### config.mk
export PLATFORM = ihp-sg13g2
export DESIGN_NAME = tx_ser_ctrl
export DESIGN_NICKNAME = d
export VERILOG_FILES = /design/src/rtl/tx_ctrl_pkg.sv /design/src/rtl/tx_frame_counter.sv /design/src/rtl/tx_ser_ctrl.sv
export SDC_FILE = /design/constraint.sdc
export NUM_CORES = 1
export LEC_CHECK = 0
export BUFFER_PORTS_ARGS = -buffer_cell sg13g2_buf_2
export CAP_MARGIN = 40
export CORE_MARGIN = 20
export CORE_UTILIZATION = 45
export DETAILED_ROUTE_END_ITERATION = 6
export GPL_ROUTABILITY_DRIVEN = 0
export HOLD_SLACK_MARGIN = 0.12
export PLACE_DENSITY = 0.68
export SLEW_MARGIN = 5
export SYNTH_ARGS = -nofsm -noshare
export SYNTH_HDL_FRONTEND = slang
export SYNTH_SLANG_ARGS = --single-unit
### constraint.sdc
create_clock -name clk -period 1.55 [get_ports clk]
set_input_delay 0.3875 -clock clk [delete_from_list [all_inputs] [get_ports clk]]
set_output_delay 0.3875 -clock clk [all_outputs]
set_load 0.01 [all_outputs]
### src/rtl/tx_ctrl_pkg.sv
// Shared types and code words for the TX word scheduler.
// Holds the scheduler state type, the K28.5 comma codes and the word width.
package tx_ctrl_pkg;

    localparam int WORD_W    = 10;
    localparam int BIT_CNT_W = 4;

    localparam logic [WORD_W-1:0] K28_5_RDN         = 10'b0011111010;
    localparam logic [WORD_W-1:0] K28_5_RDP         = 10'b1100000101;
    localparam logic [WORD_W-1:0] IDLE_CODE_DEFAULT = K28_5_RDN;
    localparam logic [WORD_W-1:0] SKIP_CODE_DEFAULT = 10'b0011110100;

    typedef enum logic {
        ST_ALIGN = 1'b0,
        ST_DATA  = 1'b1
    } tx_state_t;

endpackage

### src/rtl/tx_frame_counter.sv
// Divides the bit clock into frames of WORD_W cycles.
// The counter rests on the last position during reset so that the very first
// edge after release is a frame boundary.
module tx_frame_counter
    import tx_ctrl_pkg::*;
(
    input  logic clk,
    input  logic rst,
    output logic boundary
);

    localparam logic [BIT_CNT_W-1:0] LAST_BIT = BIT_CNT_W'(WORD_W - 1);

    logic [BIT_CNT_W-1:0] bit_cnt;

    assign boundary = (bit_cnt == LAST_BIT);

    // Position within the current frame, wrapping at the boundary.
    always_ff @(posedge clk) begin
        if (rst) begin
            bit_cnt <= LAST_BIT;
        end else if (boundary) begin
            bit_cnt <= '0;
        end else begin
            bit_cnt <= bit_cnt + 1'b1;
        end
    end

endmodule

### src/rtl/tx_ser_ctrl.sv
// Transmit word scheduler feeding the 10-bit serializer.
// At every frame boundary it picks a comma (alignment), upstream data, an idle
// word or a skip word, loads it onto ser_word and strobes ser_load.
// Optional feature: define TX_SKIP_EN to insert SKIP_WORD after every
// SKIP_INTERVAL data-phase words.
module tx_ser_ctrl
    import tx_ctrl_pkg::*;
#(
    parameter int                ALIGN_WORDS   = 16,
    parameter logic [WORD_W-1:0] COMMA_A       = K28_5_RDN,
    parameter logic [WORD_W-1:0] COMMA_B       = K28_5_RDP,
    parameter logic [WORD_W-1:0] IDLE_WORD     = IDLE_CODE_DEFAULT,
    parameter logic [WORD_W-1:0] SKIP_WORD     = SKIP_CODE_DEFAULT,
    parameter int                SKIP_INTERVAL = 64
) (
    input  logic              clk,
    input  logic              rst,
    input  logic [WORD_W-1:0] in_data,
    input  logic              in_valid,
    output logic              in_ready,
    input  logic              train_req,
    output logic [WORD_W-1:0] ser_word,
    output logic              ser_load,
    output logic              link_up,
    output logic              idle_sent
);

    localparam int                 ACNT_W      = $clog2(ALIGN_WORDS + 1);
    localparam logic [ACNT_W-1:0]  ALIGN_LIMIT = ACNT_W'(ALIGN_WORDS);

    // Reject configurations the comma alternation and skip spacing cannot honour.
    if (ALIGN_WORDS < 2 || (ALIGN_WORDS % 2) != 0 || SKIP_INTERVAL < 2) begin : g_bad_params
        $error("tx_ser_ctrl: ALIGN_WORDS must be even and >=2, SKIP_INTERVAL must be >=2");
    end

    logic              boundary;
    tx_state_t         state;
    logic [ACNT_W-1:0] align_cnt;
    logic              train_pend;
    logic              train_now;
    logic              align_done;
    logic              data_phase;
    logic              skip_due;
    logic [WORD_W-1:0] next_word;
    logic              next_idle;

    tx_frame_counter u_frame_counter (
        .clk      (clk),
        .rst      (rst),
        .boundary (boundary)
    );

    // A train request seen in the boundary cycle itself is honoured at once.
    assign train_now  = train_pend | train_req;
    // The boundary that completes alignment already loads a data-phase word.
    assign align_done = (state == ST_ALIGN) && (align_cnt == ALIGN_LIMIT);
    assign data_phase = (state == ST_DATA) || align_done;
    assign link_up    = (state == ST_DATA);
    assign in_ready   = !rst && boundary && data_phase && !train_now && !skip_due;

`ifdef TX_SKIP_EN
    localparam int                SCNT_W     = $clog2(SKIP_INTERVAL + 1);
    localparam logic [SCNT_W-1:0] SKIP_LIMIT = SCNT_W'(SKIP_INTERVAL);

    logic [SCNT_W-1:0] skip_cnt;

    assign skip_due = (skip_cnt == SKIP_LIMIT);

    // Data-phase words since the last skip; held at zero outside the data phase.
    always_ff @(posedge clk) begin
        if (rst) begin
            skip_cnt <= '0;
        end else if (boundary) begin
            if (train_now || !data_phase || skip_due) begin
                skip_cnt <= '0;
            end else begin
                skip_cnt <= skip_cnt + 1'b1;
            end
        end
    end
`else
    assign skip_due = 1'b0;
`endif

    // Word chosen for the coming frame, in priority order.
    always_comb begin
        next_word = COMMA_A;
        next_idle = 1'b0;
        if (train_now) begin
            next_word = COMMA_A;
        end else if (!data_phase) begin
            next_word = align_cnt[0] ? COMMA_B : COMMA_A;
        end else if (skip_due) begin
            next_word = SKIP_WORD;
        end else if (in_valid) begin
            next_word = in_data;
        end else begin
            next_word = IDLE_WORD;
            next_idle = 1'b1;
        end
    end

    // Scheduler state, alignment progress, sticky train request and word output.
    always_ff @(posedge clk) begin
        if (rst) begin
            state      <= ST_ALIGN;
            align_cnt  <= '0;
            train_pend <= 1'b0;
            ser_word   <= '0;
            ser_load   <= 1'b0;
            idle_sent  <= 1'b0;
        end else begin
            ser_load  <= boundary;
            idle_sent <= boundary && next_idle;
            if (boundary) begin
                ser_word   <= next_word;
                train_pend <= 1'b0;
                if (train_now) begin
                    // The COMMA_A loaded here is the first word of the new run.
                    state     <= ST_ALIGN;
                    align_cnt <= ACNT_W'(1);
                end else if (data_phase) begin
                    state <= ST_DATA;
                end else begin
                    align_cnt <= align_cnt + 1'b1;
                end
            end else if (train_req) begin
                train_pend <= 1'b1;
            end
        end
    end

endmodule
==> flow_summary.yaml, run 1 <==
sta:
  setup_viol: 0
  relSlewSlack_pct: 91.8
  final-max-slew-violation-count: 0
  clock_skew_ns: 0.00677
  period_minus_slack_ns: 1.35
  fin_crit_sh_pct: 87.2
  rsz0062_at_grt: "false"
  whs_ns: 0.323
  drv_fanout: 0
  tns_ns: 0
  tightest_slew_ns: 0.205
  fmax_ghz: 0.740
  hold_violations: 0
outcome:
  outcome: "completed"
clock_tree:
  clk_latency_ns: 0.20
  clock_sinks: 23
  cts_tree: "done"
  path_clk_slew_ns: 0.07
  cts_buffers: 5
  clk_path_buf_depth: 2
  cts_setup_buffers: 0
  root_buffer: "buf_2"
  cts.hold.buffers_added: 0
  cts_resized: 0
  htreeDepth: 2
floorplan:
  die_area_mm2: 0.0117
  tapCellCount: 0
  io_pins: 28
  initial_core_util_pct: 47.9
  core_mm2: 0.00435
  row_count: 17
  die_h_um: 108
  die_w_um: 108
drt:
  wl_metal3_um: 1540
  wirelength_um: 3830
  firstDrtPassIters: 4
  metal4_length_um: 102
  viasPerCell: 5.52
  wl_per_cell_um: 21.1
  drtIter0Drc: 67
  antenna_left: 0
  wl_metal2_um: 2190
  vias: 1000
  drc: 0
worst_setup_path:
  cp_cell_sequence: "nand2b_1, nor4_2, o21ai_1, inv_1, buf_2"
  cp-start-kind: "flip-flop"
  arrival_ns: 0.96
  critical-path-slowest-cell: "dfrbpq_1"
  slowest_delay_ns: 0.20
  crit_required_ns: 1.16
  worst-setup-path-type: "reg -> out"
  endpoint_kind: "output port"
  path_max_fanout: 3
power:
  power.total_uw: 1290
  p_per_area_mw_per_mm2: 509
  vdd_ir_drop_max_mv: 5.56
  p_leak_uw: 0.123
final_layout:
  area_delta_synth_final_pct: 21.3
  drive_above_1_share_pct: 19.3
  nets: 196
  stdcell_area_mm2: 0.00253
  n_antenna_cell: 0
placed_design:
  dpl_cell_area_mm2: 0.00248
  portBuffers: 27
  hpwl_um: 3010
worst_hold_path:
  min-delay-path-class: "reg -> reg"
yosys:
  netlist_instances: 122
  yosysWarningCount: 1
  synth.yosys.seq_area_share_pct: 54.1
  synth_cell_types: 29
  syn_area_mm2: 0.00208
  ys_ff_latch: 23
  synth.avg_cell_area_um2: 17.1
global_route:
  grt_pass1_vias: 1003
  antenna_found_initial: 0
  grt_overflow_total: 0
  grt_pass1_wl_um: 6210
  grt_util_all_layers_pct: 4.75
  grt_start_max_net_pins: 9
run:
  cap_violations: 0
[per-layer routing]
layer | share of wire, % | up-vias | track usage, %
Metal1 | - | 541 | -
Metal2 | 57 | 439 | 12.8
Metal3 | 40 | 20 | 6.99
Metal4 | 2.7 | 0 | 0
Metal5 | 0 | - | 0
[final cells by class]
class,count,area [um^2]
clock buffer,5,45.4
sequential,23,1130
fill,247,1820
clock inverter,1,5.44
multi-input combinational,90,860
inverter,4,21.8
tie,23,167
timing repair buffer,35,303
[registers in the layout, indices dropped and copies added (netlist names)]
signal and flops:
ser_word 10, train_pend 1, align_cnt 5, u_frame_counter.bit_cnt 4
ser_load 1, idle_sent 1, link_up 1
[critical path: cells and delay by family, from the launching register on]
kind | cells | cell delay [ns]
buffers and inverters | 2 | 0.13
AND/OR/NAND/NOR | 2 | 0.34
AO/OA/AOI/OAI | 1 | 0.09
flip-flops | 1 | 0.20
[stage by stage]
| step | instances | utilization (%) | worst slack [ns] |
|---|---|---|---|
| floorplan | 144 | - | 0.135 |
| global placement | 175 | 57.0 | 0.215 |
| detailed placement | 175 | 57.0 | 0.212 |
| CTS | 181 | 58.2 | 0.192 |
| global route | 181 | 58.2 | 0.108 |
| finish | 181 | 58.2 | 0.199 |
[synth_stat cells, drive strengths merged]
master	instances	share of area, %
a22oi	10	5.2
xor2	1	0.70
and2	3	1.3
nor4	2	1.6
o21ai	12	5.2
nand4	1	0.52
or2	2	0.87
nor2b	3	1.3
nand2b	6	2.9
nor3	2	0.87
xnor2	1	0.70
nand3	2	0.87
tiehi	1	0.35
nor2	5	1.7
or3	1	0.61
dfrbpq	23	54
inv	4	1.0
buf	4	3.3
or4	2	1.4
a21oi	14	6.4
nand2	20	7.0
a221oi	1	0.70
a21o	1	0.61
mux2	1	0.87
[layout by cell type, fill, tap and decap left out, types with 2 or more instances in the layout]
| master | synthesis | final |
|---|---|---|
| a21oi_1 | 13 | 13 |
| a22oi_1 | 10 | 10 |
| and2_1 | 3 | 3 |
| buf_1 | 2 | 8 |
| buf_2 | 1 | 32 |
| dfrbpq_1 | 23 | 23 |
| inv_1 | 4 | 5 |
| nand2_1 | 20 | 20 |
| nand2b_1 | 5 | 5 |
| nand3_1 | 2 | 2 |
| nor2_1 | 5 | 5 |
| nor2b_1 | 3 | 3 |
| nor3_1 | 2 | 2 |
| o21ai_1 | 12 | 12 |
| or2_1 | 2 | 2 |
| or4_1 | 2 | 2 |
| tiehi | 1 | 23 |
[where the power goes]
group,internal [uW],total [uW],switching [uW]
Clock,66.7,192,125
Sequential,875,907,31.9
Combinational,79.7,189,110
[cells by family after synthesis]
kind of cell | synth area share, %
AO/OA/AOI/OAI | 18.1
XOR/XNOR | 1.39
buffers and inverters | 4.35
flip-flops | 54.1
multiplexers | 0.870
other | 0.348
AND/OR/NAND/NOR | 20.9
[worst paths after layout]
path / start / end / slack [ns] / cells past startpoint
worst max-delay path: u_frame_counter.bit_cnt[2] / in_ready / 0.20 / 5
worst min-delay path: ser_word[4] / ser_word[4] / 0.32 / 2
worst max register to register: align_cnt[0] / align_cnt[4] / 0.41 / 5
worst min register to register: ser_word[4] / ser_word[4] / 0.32 / 2
No activity file was read; power rests on OpenSTA's default activity.
==> run 2: changes to the inputs <==
--- a/config.mk
+++ b/config.mk
@@ -8,11 +8,11 @@
 export BUFFER_PORTS_ARGS = -buffer_cell sg13g2_buf_2
 export CAP_MARGIN = 40
 export CORE_MARGIN = 20
-export CORE_UTILIZATION = 45
+export CORE_UTILIZATION = 44
 export DETAILED_ROUTE_END_ITERATION = 6
 export GPL_ROUTABILITY_DRIVEN = 0
 export HOLD_SLACK_MARGIN = 0.12
-export PLACE_DENSITY = 0.68
+export PLACE_DENSITY_LB_ADDON = 0.15
 export SLEW_MARGIN = 5
 export SYNTH_ARGS = -nofsm -noshare
 export SYNTH_HDL_FRONTEND = slang
==> run 2 against run 1 <==
  * Via count up 0.20%
  * Cell area shrank 0.29%
  * Wire length rose by 3.3%
  * Combinational power about the same
  * Critical path depth increased by 1
  * Sequential power about the same
  * Highest routed layer unchanged
  * Clock power is 3% higher
  * First-iteration DRC count decreased by 19%
  * Global-route usage hardly changed
  * Largest cell class unchanged
  * Non-clock buffer count fell by 1
  * Clock skew grew 0.010 ns
  * Fmax is 2.6% lower
==> flow_summary.yaml, run 2 (same netlist as run 1, synthesis figures left out) <==
worst_setup_path:
  cp-start-kind: "input pin"
  worst-setup-path-type: "in -> out"
  endpoint_kind: "output port"
  crit_required_ns: 1.16
  path_max_fanout: 8
  arrival_ns: 1.00
global_route:
  grt-busiest-layer: "Metal2"
  grt_overflow_total: 0
  grt_pass1_vias: 991
  use_metal2_pct: 13.0
  use_metal4_pct: 0
  antenna_found_initial: 0
  grt_start_max_net_pins: 9
  grt_util_all_layers_pct: 4.78
  grt_pass1_wl_um: 6310
  grt_use_metal3_pct: 6.93
placed_design:
  dpl_cell_area_mm2: 0.00247
  portBuffers: 27
  pre_cts_ws_ns: 0.165
  hpwl_um: 3080
  dp.cells: 174
drt:
  firstDrtPassIters: 4
  drtIter0Drc: 54
  viasPerCell: 5.57
  drc: 0
  wl_per_cell_um: 22.0
  antenna_left: 0
  wirelength_um: 3960
  vias: 1002
floorplan:
  io_pins: 28
  die_area_mm2: 0.0118
  core_mm2: 0.00441
  initial_core_util_pct: 47.3
  row_count: 17
  tapCellCount: 0
  die_w_um: 109
  die_h_um: 109
clock_tree:
  path_clk_slew_ns: 0.06
  cts_resized: 0
  clk_latency_ns: 0.21
  root_buffer: "buf_2"
  clock_sinks: 23
  cts_tree: "done"
  clk_path_buf_depth: 2
  cts.hold.buffers_added: 0
  cts_buffers: 5
  htreeDepth: 2
  cts_setup_buffers: 0
outcome:
  outcome: "completed"
sta:
  tns_ns: 0
  whs_ns: 0.327
  relSlewSlack_pct: 88.6
  fmax_ghz: 0.721
  fin_crit_sh_pct: 89.5
  drv_fanout: 0
  setup_viol: 0
  period_minus_slack_ns: 1.39
  hold_violations: 0
  final-max-slew-violation-count: 0
  timing.final.ws_setup_ns: 0.163
  clock_skew_ns: 0.0168
  rsz0062_at_grt: "false"
  tightest_slew_ns: 0.287
final_layout:
  layout_common_cells: "buf_2, dfrbpq_1, tiehi"
  mostFrequentLayoutCell: "buf_2"
  nets: 195
  instances_no_fill: 180
  drive_above_1_share_pct: 19.4
  num-fill-cells: 256
  area_delta_synth_final_pct: 21.0
  stdcell_area_mm2: 0.00252
  top_register: "ser_word"
  largest_reg_flops: 10
  top_regs: "ser_word (10), align_cnt (5), u_frame_counter.bit_cnt (4)"
  n_antenna_cell: 0
power:
  sequentialPowerShare_pct: 70.0
  p_sw_share_pct: 21.2
  vdd_ir_drop_max_mv: 5.03
  p_leak_uw: 0.127
  power_frac_clock_pct: 15.3
  p_comb_share_pct: 14.7
  switching_power_uw: 274
  power.internal_uw: 1020
  p_per_area_mw_per_mm2: 513
worst_hold_path:
  min-delay-path-class: "reg -> reg"
run:
  cap_violations: 0
## run 2: cell count changes in the layout (fill, tap and decap cells not counted), sizes merged
cell	previous run	this run
buf	40	39
## run 2: path summary, 6_finish.rpt
| check | from | end | slack (ns) | cells after the start |
|---|---|---|---|---|
| setup / recovery | train_req | in_ready | 0.16 | 6 |
| hold / removal | ser_word[1] | ser_word[1] | 0.33 | 2 |
| setup reg to reg | align_cnt[0] | ser_word[4] | 0.36 | 5 |
| hold reg to reg | ser_word[1] | ser_word[1] | 0.33 | 2 |
## run 2: area by class of cell
class                           count  area, um^2  share of cell area (%)
Multi-Input combinational cell     90         860                    34.1
Sequential cell                    23        1130                    44.7
Timing Repair Buffer               34         296                    11.7
Clock buffer                        5        45.4                    1.80
Clock inverter                      1        5.44                   0.216
Tie cell                           23         167                    6.62
Inverter                            4        21.8                   0.863
## run 2: worst max-delay path: stages
cell	delay [ns]
buf_2	0.06
or2_1	0.18
nor4_2	0.15
o21ai_1	0.09
inv_1	0.04
buf_2	0.08
## run 2: routing by layer
layer	part of all wire, %	wire (um)
Metal2	59	2340
Metal4	1.9	74
Metal5	0	0
Metal3	39	1540
## run 2: metrics by stage
| stage | power, uW | util (%) |
|---|---|---|
| floorplan | 1040 | - |
| global placement | 1100 | 56.0 |
| detailed placement | 1110 | 56.0 |
| CTS | 1300 | 57.2 |
| global route | 1350 | 57.2 |
| finish | 1290 | 57.2 |
## run 2: power groups by stage
stage                     sequential, uW  clock [uW]  combinational [uW]
after floorplan                      924           0                 114
after global placement               921           0                 184
after detailed placement             923           0                 190
after CTS                            906         207                 190
after global routing                 911         224                 211
final                                907         198                 191
